`src/rtl/ram_fifo_ctl.sv`:
```
// FIFO controller around an external simple-dual-port RAM with one-cycle read latency.
// A two-word output stage (head + skid) hides the RAM latency so push and pop can both run every cycle.
module ram_fifo_ctl #(
    parameter int CAddrLen = 13,
    parameter int CDataLen = 128
) (
    input  logic                AClkH,
    input  logic                AResetH,
    input  logic                AClkHEn,
    input  logic [CDataLen-1:0] AWrData,
    input  logic                AWrValid,
    output logic                AWrReady,
    output logic [CDataLen-1:0] ARdData,
    output logic                ARdValid,
    input  logic                ARdReady,
    output logic [CAddrLen:0]   ALevel,
    output logic [CAddrLen-1:0] ARamAddrWr,
    output logic [CAddrLen-1:0] ARamAddrRd,
    output logic [CDataLen-1:0] ARamMosi,
    output logic                ARamWrEn,
    input  logic [CDataLen-1:0] ARamMiso
);

    localparam logic [CAddrLen:0] Capacity = {1'b1, {CAddrLen{1'b0}}};

    logic [CAddrLen-1:0] wr_ptr;
    logic [CAddrLen-1:0] rd_ptr;
    logic [CAddrLen-1:0] rd_addr_q;
    logic [CAddrLen:0]   level;
    logic [CAddrLen:0]   level_next;
    logic [CAddrLen:0]   unread;
    logic                inflight;
    logic                head_valid;
    logic                skid_valid;
    logic                wr_ready_q;
    logic [CDataLen-1:0] head_data;
    logic [CDataLen-1:0] skid_data;
    logic                push;
    logic                pop;
    logic                issue;
    logic [1:0]          pending;

    // Ready is registered; the reset term only forces it low while reset is asserted.
    assign AWrReady   = wr_ready_q & ~AResetH;
    assign push       = AWrValid & AWrReady & AClkHEn;
    assign pop        = head_valid & ARdReady & AClkHEn;
    assign pending    = {1'b0, head_valid} + {1'b0, skid_valid} + {1'b0, inflight};
    assign issue      = AClkHEn & ~AResetH & (unread != '0) & (pending < (2'd2 + {1'b0, pop}));

    assign ARamWrEn   = push;
    assign ARamAddrWr = wr_ptr;
    assign ARamMosi   = AWrData;
    // Holding the last read address keeps ARamMiso stable across enable stalls.
    assign ARamAddrRd = issue ? rd_ptr : rd_addr_q;

    assign ARdValid   = head_valid;
    assign ARdData    = head_valid ? head_data : '0;
    assign ALevel     = level;

    always_comb begin
        level_next = level;
        case ({push, pop})
            2'b10:   level_next = level + 1'b1;
            2'b01:   level_next = level - 1'b1;
            default: level_next = level;
        endcase
    end

    always_ff @(posedge AClkH) begin
        if (AResetH) begin
            wr_ptr     <= '0;
            rd_ptr     <= '0;
            rd_addr_q  <= '0;
            level      <= '0;
            unread     <= '0;
            inflight   <= 1'b0;
            head_valid <= 1'b0;
            skid_valid <= 1'b0;
            head_data  <= '0;
            skid_data  <= '0;
            wr_ready_q <= 1'b1;
        end else if (AClkHEn) begin
            if (push) begin
                wr_ptr <= wr_ptr + 1'b1;
            end
            if (issue) begin
                rd_ptr    <= rd_ptr + 1'b1;
                rd_addr_q <= rd_ptr;
            end
            case ({push, issue})
                2'b10:   unread <= unread + 1'b1;
                2'b01:   unread <= unread - 1'b1;
                default: unread <= unread;
            endcase
            level      <= level_next;
            wr_ready_q <= (level_next < Capacity);
            inflight   <= issue;

            // Returning RAM word lands behind whatever remains in the stage after a pop.
            if (pop) begin
                if (skid_valid) begin
                    head_data  <= skid_data;
                    skid_valid <= inflight;
                    if (inflight) begin
                        skid_data <= ARamMiso;
                    end
                end else begin
                    head_valid <= inflight;
                    head_data  <= inflight ? ARamMiso : '0;
                end
            end else if (inflight) begin
                if (!head_valid) begin
                    head_valid <= 1'b1;
                    head_data  <= ARamMiso;
                end else begin
                    skid_valid <= 1'b1;
                    skid_data  <= ARamMiso;
                end
            end
        end
    end

endmodule

```
`config.mk`:
```
export PLATFORM = asap7
export DESIGN_NAME = ram_fifo_ctl
export DESIGN_NICKNAME = d
export VERILOG_FILES = /design/src/rtl/ram_fifo_ctl.sv
export SDC_FILE = /design/constraint.sdc
export NUM_CORES = 1
export LEC_CHECK = 0
export ABC_CLOCK_PERIOD_IN_PS = 1420
export BUFFER_PORTS_ARGS = -buffer_cell BUFx3_ASAP7_75t_R
export CORE_MARGIN = 2.5
export CORE_UTILIZATION = 31
export CORNER = TC
export DETAILED_ROUTE_END_ITERATION = 8
export GPL_ROUTABILITY_DRIVEN = 0
export PLACE_DENSITY = 0.56
export REMOVE_ABC_BUFFERS = 1
export SYNTH_ARGS = -nofsm -noshare
export SYNTH_HDL_FRONTEND = slang
export SYNTH_SLANG_ARGS = --single-unit
```
`constraint.sdc`:
```
# times in ps, capacitances in fF
create_clock -name AClkH -period 1420 [get_ports AClkH]
set_input_delay 142 -clock AClkH [delete_from_list [all_inputs] [get_ports AClkH]]
set_output_delay 142 -clock AClkH [all_outputs]
set_load 3 [all_outputs]
```
==> impl_metrics.csv, run 1 <==
group,metric,value,unit
run_status,status,"finished, violations left",
run_status,failed_checks,"max-slew violations",
clock_tree,holdBufCountCts,0,
routing,post-route-drc-count,0,
die,die_x,33.0,um
setup_path,regToRegStartpoint,"ARdValid",
setup_path,crit_path_end,"ALevel[12]",
global_route,grt_pass1_vias,15600,
synth,yosys_warnings,1,
placed_design,place_ws,642,ps
synth,ys.flop_type,"DFFHQNx1",
layout,filler_cell_count,3533,
die,dieArea,1090,um^2
global_route,groute.usage.overall,9.03,%
synth,netlist.area_leader.share,39.3,%
synth,synth_area,243,um^2
setup_path,critPathCaptureType,"register",
clock_tree,clk_pin_slew,17,ps
routing,wire_per_inst,3.85,um
synth,synth_top_cell_by_area,"DFFHQNx1",
timing,rsz0062_at_grt,"false",
synth,ys_seq_area_share,39.3,%
routing,wl,8.51,mm
timing,finalHoldViolations,0,
synth,synth_seq_cells,327,
power,p_leak,262,nW
synth,async_flop_share,0,%
clock_tree,cts_tree,"built",
timing,tightestPinTransition,351,ps
global_route,gr-total-overflow,0,
layout,antenna_cells,0,
global_route,grt_max_degree,148,
setup_path,timing.rr.end,"ALevel[12]",
hold_path,hp-start,"rd_addr_q[5]",
routing,first_pass_iters,4,
timing,setup_viol,0,
layout,drive_gt1_share,38.1,%
timing,drv_slew,52,
clock_tree,h-tree-depth,1,
die,start_util,31.6,%
layout,area_delta_synth_final,9.76,%
flow_run,max_cap_violations,0,
die,ios,560,
routing,drt-initial-drc-count,418,
die,core_area,769,um^2
power,power.density,2860,nW/um^2
layout,final_cell_area,266,um^2
setup_path,r2r_setup_slack,725,ps
synth,syn_inst,1883,
die,die_y,33.0,um
clock_tree,cts_setup_buffers,0,
synth,yosysUniqueCellTypes,35,
setup_path,cp_max_fo,34,
synth,postSynthAreaPerCell,0.129,um^2
setup_path,worst-endpoint-arrival,774,ps
routing,drt-m2-wl,2.71,mm
timing,layout_setup_ws,725,ps
setup_path,crit_top_cell,"INVx1",
die,rows,102,
setup_path,crit_required,1499,ps
clock_tree,tritoncts.num_buffers,21,
timing,finalCriticalPeriod,695,ps
timing,finalCritPeriodShare,49.0,%
routing,wl_m4,1.77,mm
placed_design,dp_hpwl,6.18,mm
routing,wl_m3,2.52,mm
layout,fin_nets,2203,
setup_path,critPathMaxStageDelay,129,ps
clock_tree,clkSinkCount,327,
timing,slew_headroom,-9.65,%
setup_path,cp_slowest_cell,"DFFHQNx3",
placed_design,io_buffer_count,303,
timing,timing.fmax,1.44,GHz
routing,vias,17100,
clock_tree,cts_resized,0,
setup_path,r2r_cells,13,
clock_tree,insertion_delay,97,ps
setup_path,cp-startpoint,"ARdValid",
hold_path,hold_class,"reg2reg",
power,ir_worst_vdd,0.000912,V
setup_path,path_cells,"INVx1 > AND3x1 > AND2x2 > INVx1 > FAx1 > INVx1 > OR5x1 > AO21x1 > OA211x2 > OA21x2 > AO32x1 > XNOR2x2 > AND2x2",
synth,synth_area_leaders,"DFFHQNx1 (39%), NOR2x1 (9.8%), BUFx2 (8.3%)",
timing,finClkSkew,11.7,ps
setup_path,startpoint_type,"register",
placed_design,place_area,258,um^2
clock_tree,cts_root_buffer,"BUFx8",
routing,viasPerCell,7.75,
global_route,grt_pass1_wl,11.7,mm
setup_path,critPathKind,"reg2reg",
clock_tree,clk_path_buf_depth,3,
routing,antenna_left,0,
metal layers:
metal	vias to the layer above	part of all wire, %	global-route usage [%]
M1	6350	-	-
M2	9092	32	16.1
M3	1002	30	11.4
M4	424	21	9.68
M5	242	8.3	4.03
M6	26	9.3	8.31
M7	-	0.035	0
registers in the layout, summed over array words and instances (netlist names):
register	flops
ALevel	14
ARdValid	1
rd_addr_q	13
ARamAddrWr	13
unread	14
inflight	1
wr_ready_q	1
skid_data	128
rd_ptr	13
skid_valid	1
head_data	128
report_power, final:
group          total, mW  internal [mW]  switching (mW)
Clock              0.228          0.125           0.103
Sequential         0.338          0.313          0.0255
Combinational      0.197         0.0983          0.0985
critical path, delay by kind of cell (launching register included):
family | cells | cell delay [ps]
adders and majority gates | 1 | 65
and+or+nand+nor | 4 | 176
AOI/OAI and AO/OA | 4 | 127
buffers and inverters | 3 | 144
DFF | 1 | 129
xor gates and xnor gates | 1 | 29
layout make-up:
cell class / count / area (um^2) / share of cell area (%)
clock inverters: 4 / 0.365 / 0.137
multi-input cells: 1225 / 124 / 46.7
well taps: 256 / 7.46 / 2.80
clock buffers: 33 / 8.47 / 3.18
inverters: 45 / 2.03 / 0.761
repair buffers: 320 / 28.4 / 10.7
flip-flops and latches: 327 / 95.4 / 35.8
cells in the mapped netlist (21+ instances only):
cell / count
AOI21x1: 21
AO21x1: 151
INVx1: 44
DFFHQNx1: 327
BUFx2: 275
OAI22x1: 130
NOR2x1: 272
AND2x2: 197
XNOR2x2: 21
NAND2x1: 143
AND3x1: 31
OA211x2: 131
cell families (layout without fill, tap and decap cells):
kind of cell / after synthesis / in the layout / synth area share (%)
compound gates: 475 / 475 / 22.7
simple gates: 716 / 716 / 26.2
buf+inv: 331 / 402 / 9.51
flops: 327 / 327 / 39.3
fa+ha+maj: 2 / 2 / 0.168
xor+xnor: 32 / 32 / 2.12
through the flow:
stage	setup TNS (ps)	total power, mW	hold slack, ps	utilization [%]	instances
after detailed placement	0	0.546	67.8	33.5	2173
after global routing	0	0.787	63.6	34.7	2210
after CTS	0	0.770	65.9	34.7	2210
after global placement	0	0.546	68.0	33.5	2173
final	0	0.763	67.8	34.7	2210
after floorplan	-98936	0.513	66.1	-	1597
worst min path at each step:
| stage | end | slack, ps | cells after the start |
|---|---|---|---|
| 2_1_floorplan | rd_ptr[8] | 66 | 2 |
| 3_3_place_gp | rd_addr_q[11] | 68 | 2 |
| 4_1_cts | skid_valid | 66 | 2 |
| 6_report | rd_addr_q[5] | 68 | 2 |
| 5_1_grt | ALevel[13] | 64 | 2 |
| 3_5_place_dp | rd_addr_q[12] | 68 | 2 |
layout by cell type, fill, tap and decap left out, drive strengths merged:
master / synthesis / routed
OR3: 19 / 19
AND4: 13 / 13
AO211: 1 / 1
AO21: 151 / 151
AND3: 32 / 32
XNOR2: 22 / 22
NOR2: 272 / 272
FA: 2 / 2
BUF: 286 / 353
OR2: 7 / 7
XOR2: 10 / 10
DFFHQN: 327 / 327
OA21: 12 / 12
OA31: 2 / 2
OAI22: 130 / 130
OR5: 10 / 10
NAND2: 143 / 143
INV: 45 / 49
AND2: 197 / 197
OA211: 131 / 131
AO32: 7 / 7
OR4: 18 / 18
AOI21: 21 / 21
AOI22: 3 / 3
AO31: 1 / 1
AND5: 3 / 3
NAND3: 2 / 2
OAI21: 16 / 16
(Power assumes the default switching activity.)
==> run 2, diff against run 1 <==
--- a/config.mk
+++ b/config.mk
@@ -5,7 +5,7 @@
 export SDC_FILE = /design/constraint.sdc
 export NUM_CORES = 1
 export LEC_CHECK = 0
-export ABC_CLOCK_PERIOD_IN_PS = 1420
+export ABC_CLOCK_PERIOD_IN_PS = 711
 export BUFFER_PORTS_ARGS = -buffer_cell BUFx3_ASAP7_75t_R
 export CORE_MARGIN = 2.5
 export CORE_UTILIZATION = 31
==> constraint.sdc (replaced) <==
# times in ps, capacitances in fF
create_clock -name AClkH -period 711 [get_ports AClkH]
set_input_delay 71.1 -clock AClkH [delete_from_list [all_inputs] [get_ports AClkH]]
set_output_delay 71.1 -clock AClkH [all_outputs]
set_load 3 [all_outputs]
==> impl_metrics.csv, run 2 (same netlist as run 1, synthesis figures left out) <==
group,metric,value,unit
layout,final_cell_area,270,um^2
layout,register_area,95.4,um^2
setup_path,cp_max_fo,13,
timing,finClkSkew,10.4,ps
die,rows,102,
routing,viasPerCell,7.75,
routing,post-route-drc-count,0,
layout,antenna_cells,0,
layout,layout_commonest_cell,"DFFHQNx1",
timing,drv_slew,0,
global_route,use_m3,11.3,%
run_status,status,"completed",
placed_design,dp_hpwl,6.24,mm
clock_tree,tritoncts.num_buffers,21,
setup_path,worst-endpoint-arrival,712,ps
setup_path,crit_required,791,ps
power,seq_power_share,43.9,%
layout,area_delta_synth_final,11.1,%
timing,finalCriticalPeriod,632,ps
timing,finalCritPeriodShare,88.9,%
global_route,grt_pass1_vias,15600,
global_route,grt_max_degree,112,
routing,antenna_left,0,
global_route,gr-total-overflow,0,
timing,rsz0062_at_grt,"false",
clock_tree,cts_root_buffer,"BUFx8",
timing,finalHoldViolations,0,
layout,final_core_util,35.1,%
clock_tree,clk_pin_slew,19,ps
routing,vias,17400,
placed_design,io_buffer_count,303,
global_route,grtUsagem4,9.36,%
routing,wl,8.55,mm
global_route,globalRoutem2Util,16.5,%
die,core_area,769,um^2
global_route,grt_pass1_wl,11.7,mm
flow_run,max_cap_violations,0,
placed_design,place_area,259,um^2
clock_tree,clkSinkCount,327,
layout,multi_input_area,124,um^2
clock_tree,clk_path_buf_depth,3,
hold_path,hold_class,"in2reg",
layout,largestRegisters,"head_data: 128 flops, skid_data: 128 flops",
power,power.density,5690,nW/um^2
power,p_comb_share,26.2,%
routing,wire_per_inst,3.82,um
timing,slew_headroom,15.7,%
power,swShare,29.7,%
power,ir_worst_vdd,0.00174,V
power,p_switching,0.456,mW
layout,fin_nets,2233,
power,p_clk_share,29.9,%
die,die_y,33.0,um
clock_tree,cts_setup_buffers,0,
routing,first_pass_iters,6,
setup_path,critPathCaptureType,"register",
timing,timing.fmax,1.58,GHz
global_route,busiest_layer,"M2",
clock_tree,insertion_delay,93,ps
power,intPower,1.08,mW
clock_tree,h-tree-depth,1,
die,start_util,31.6,%
layout,filler_cell_count,3518,
timing,setup_viol,0,
layout,layout_common_cells,"DFFHQNx1 (326), BUFx3 (319), NOR2x1 (272)",
die,dieArea,1090,um^2
die,die_x,33.0,um
clock_tree,cts_tree,"built",
timing,tightestPinTransition,270,ps
power,p_leak,267,nW
setup_path,critPathKind,"reg2reg",
die,ios,560,
layout,drive_gt1_share,39.0,%
clock_tree,cts_resized,0,
routing,drt-initial-drc-count,380,
setup_path,startpoint_type,"register",
clock_tree,holdBufCountCts,21,
global_route,groute.usage.overall,9.06,%
run 2: cell types whose count changed in the layout (fill, tap and decap cells not counted):
| cell | before | now |
|---|---|---|
| INVx6 | 0 | 2 |
| BUFx3 | 314 | 319 |
| BUFx10 | 3 | 10 |
| BUFx6f | 5 | 3 |
| BUFx4f | 7 | 3 |
| INVx5 | 0 | 1 |
| BUFx2 | 1 | 21 |
| BUFx24 | 2 | 3 |
| INVx8 | 1 | 0 |
run 2: cell type report:
cell class | instances | share of cell area, %
multi-input cells | 1225 | 46.1
clock buffers | 30 | 3.09
inverters | 45 | 0.752
flip-flops and latches | 327 | 35.4
well taps | 256 | 2.77
clock inverters | 6 | 0.205
repair buffers | 350 | 11.7
run 2: routing by layer:
| metal | routed length (um) | share of wire [%] |
|---|---|---|
| M2 | 2780 | 32 |
| M3 | 2520 | 29 |
| M4 | 1720 | 20 |
| M5 | 683 | 8.0 |
| M6 | 843 | 9.9 |
| M7 | 9 | 0.11 |
run 2: path summary, 6_finish.rpt:
check / slack [ps] / end / depth (start not counted) / start
min: 9 / skid_data[94] / 2 / ARamMiso[94]
min reg2reg: 68 / rd_addr_q[4] / 2 / rd_addr_q[4]
max reg2reg: 79 / ALevel[12] / 13 / ARdValid
max: 79 / ALevel[12] / 13 / ARdValid
run 2: power by group through the flow:
stage | logic [mW] | clock network [mW] | registers [mW]
4_1_cts | 0.404 | 0.468 | 0.674
2_1_floorplan | 0.328 | 0 | 0.695
3_3_place_gp | 0.398 | 0 | 0.692
6_report | 0.402 | 0.459 | 0.674
3_5_place_dp | 0.400 | 0 | 0.692
5_1_grt | 0.424 | 0.485 | 0.675
run 2: worst max-delay path: stages (launching register included):
cell and delay (ps):
DFFHQNx3 95, INVx1 37, AND3x1 54, AND2x2 50, INVx1 56, FAx1 66
INVx1 32, OR5x1 51, AO21x1 31, OA211x2 42, OA21x2 24, AO32x1 31
XNOR2x2 29, AND2x2 19
run 2: through the flow:
step                setup slack, ps  hold slack, ps  TNS [ps]  total power [mW]  std cells
floorplan                     -1290            65.8   -304687              1.02       1597
global placement               99.3            67.7         0              1.09       2181
detailed placement             89.6            68.0         0              1.09       2181
CTS                            93.9          0.0652         0              1.55       2238
global route                   72.7            1.95         0              1.58       2239
finish                         78.7            9.49         0              1.53       2239
==> run 3, diff against run 2 <==
--- a/config.mk
+++ b/config.mk
@@ -5,7 +5,7 @@
 export SDC_FILE = /design/constraint.sdc
 export NUM_CORES = 1
 export LEC_CHECK = 0
-export ABC_CLOCK_PERIOD_IN_PS = 711
+export ABC_CLOCK_PERIOD_IN_PS = 820
 export BUFFER_PORTS_ARGS = -buffer_cell BUFx3_ASAP7_75t_R
 export CORE_MARGIN = 2.5
 export CORE_UTILIZATION = 31
==> constraint.sdc (replaced) <==
# times in ps, capacitances in fF
create_clock -name AClkH -period 820 [get_ports AClkH]
set_input_delay 82 -clock AClkH [delete_from_list [all_inputs] [get_ports AClkH]]
set_output_delay 82 -clock AClkH [all_outputs]
set_load 3 [all_outputs]
==> impl_metrics.csv, run 3 (same netlist as run 1, synthesis figures left out) <==
group,metric,value,unit
timing,slew_headroom,9.85,%
clock_tree,cts_tree,"built",
setup_path,crit_required,899,ps
setup_path,crit_family,"simple AND/OR/NAND/NOR gates",
routing,drt-initial-drc-count,345,
die,dieArea,1090,um^2
clock_tree,cts_resized,0,
run_status,status,"completed",
timing,finalCritPeriodShare,73.1,%
layout,drive_gt1_share,38.4,%
global_route,groute.usage.overall,9.14,%
timing,finalHoldViolations,0,
die,die_x,33.0,um
timing,rsz0062_at_grt,"false",
setup_path,path_cells,"AND5x1 > AND4x2 > OR3x1 > INVx1 > FAx1 > OR3x1 > OR4x1 > AO21x1 > OA211x2 > AO21x1 > XNOR2x2 > AND2x2",
routing,post-route-drc-count,0,
layout,register_area,95.4,um^2
die,start_util,31.6,%
routing,drt-m2-wl,2.76,mm
clock_tree,clk_path_buf_depth,3,
placed_design,io_buffer_count,303,
flow_run,max_cap_violations,0,
layout,largestRegisters,"head_data: 128 flops, skid_data: 128 flops",
placed_design,place_ws,170,ps
layout,antenna_cells,0,
die,core_area,769,um^2
layout,layout_commonest_cell,"DFFHQNx1",
die,ios,560,
placed_design,dp_hpwl,6.28,mm
setup_path,critPathCaptureType,"register",
timing,layout_setup_ws,221,ps
layout,area_delta_synth_final,10.3,%
routing,antenna_left,0,
clock_tree,holdBufCountCts,0,
global_route,grt_max_degree,129,
timing,timing.fmax,1.67,GHz
setup_path,critPathKind,"reg2reg",
layout,final_core_util,34.8,%
setup_path,cp_slowest_cell,"DFFHQNx1",
timing,drv_slew,0,
routing,vias,17300,
routing,wl,8.63,mm
global_route,grt_pass1_wl,11.7,mm
setup_path,startpoint_type,"register",
power,ir_worst_vdd,0.00156,V
clock_tree,clkSinkCount,327,
timing,tightestPinTransition,288,ps
power,power.total,1.33,mW
clock_tree,h-tree-depth,1,
die,rows,102,
clock_tree,tritoncts.num_buffers,22,
layout,multi_input_area,124,um^2
clock_tree,cts_root_buffer,"BUFx8",
layout,layout_common_cells,"DFFHQNx1 (326), BUFx3 (317), NOR2x1 (272)",
hold_path,hold_class,"in2reg",
routing,viasPerCell,7.79,
clock_tree,insertion_delay,95,ps
routing,wire_per_inst,3.89,um
clock_tree,cts_setup_buffers,0,
layout,fin_nets,2211,
power,power.density,4960,nW/um^2
layout,filler_cell_count,3509,
routing,first_pass_iters,4,
timing,finalCriticalPeriod,599,ps
setup_path,critPathBufInv,1,
routing,wl_m4,1.77,mm
timing,finClkSkew,7.52,ps
global_route,grt_pass1_vias,15600,
clock_tree,clk_pin_slew,17,ps
power,p_leak,264,nW
global_route,gr-total-overflow,0,
die,die_y,33.0,um
setup_path,cp_max_fo,13,
setup_path,critPathMaxStageDelay,83,ps
routing,wl_m3,2.54,mm
timing,setup_viol,0,
setup_path,worst-endpoint-arrival,678,ps
[run 3: cell count changes in the layout (fill, tap and decap cells not counted), sizes merged]
cell,delta
INV,+2
BUF,-23
CKINVDC,+2
[run 3: metrics by stage]
stage	hold WS [ps]	std cells	setup TNS, ps	cell area, um^2
detailed placement	68.1	2180	0	258
CTS	7.70	2220	0	268
global placement	67.9	2180	0	258
global route	8.04	2220	0	268
finish	12.8	2220	0	268
floorplan	66.1	1597	-258396	222
[run 3: power breakdown]
part / switching [mW] / internal (mW) / total, mW
registers: 0.0420 / 0.542 / 0.584
clock network: 0.191 / 0.211 / 0.401
logic: 0.173 / 0.171 / 0.344
total: 0.406 / 0.923 / 1.33
[run 3: worst paths after layout]
kind | cells past startpoint | endpoint | start | slack (ps)
worst max-delay path | 12 | unread[12] | unread[4] | 221
worst max register to register | 12 | unread[12] | unread[4] | 221
worst min-delay path | 2 | ALevel[13] | AResetH | 13
worst min register to register | 2 | ARamAddrWr[9] | ARamAddrWr[8] | 66
[run 3: layout make-up]
type,count,share of cell area (%)
clock inverter,10,0.533
tap,256,2.79
timing repair buffer,327,10.9
sequential,327,35.6
multi-input combinational,1225,46.4
clock buffer,30,2.97
inverter,45,0.757
[run 3: worst reg2reg max path: cells and delay by family, from the launching register on]
family / cells / stage delay, ps
XOR/XNOR: 1 / 28
AND/OR/NAND/NOR: 6 / 256
adder cells (fa/ha/maj): 1 / 66
flip-flops: 1 / 83
AO/OA/AOI/OAI: 3 / 85
buffers and inverters: 1 / 66
[run 3: layer usage]
layer  up-vias  part of all wire [%]  global-route usage [%]
M1        6368                     -                       -
M2        9105                    32                    16.4
M3        1106                    29                    11.5
M4         420                    20                    9.62
M5         260                   8.2                    3.89
M6          30                   9.8                    8.75
M7           -                 0.035                 0.00513
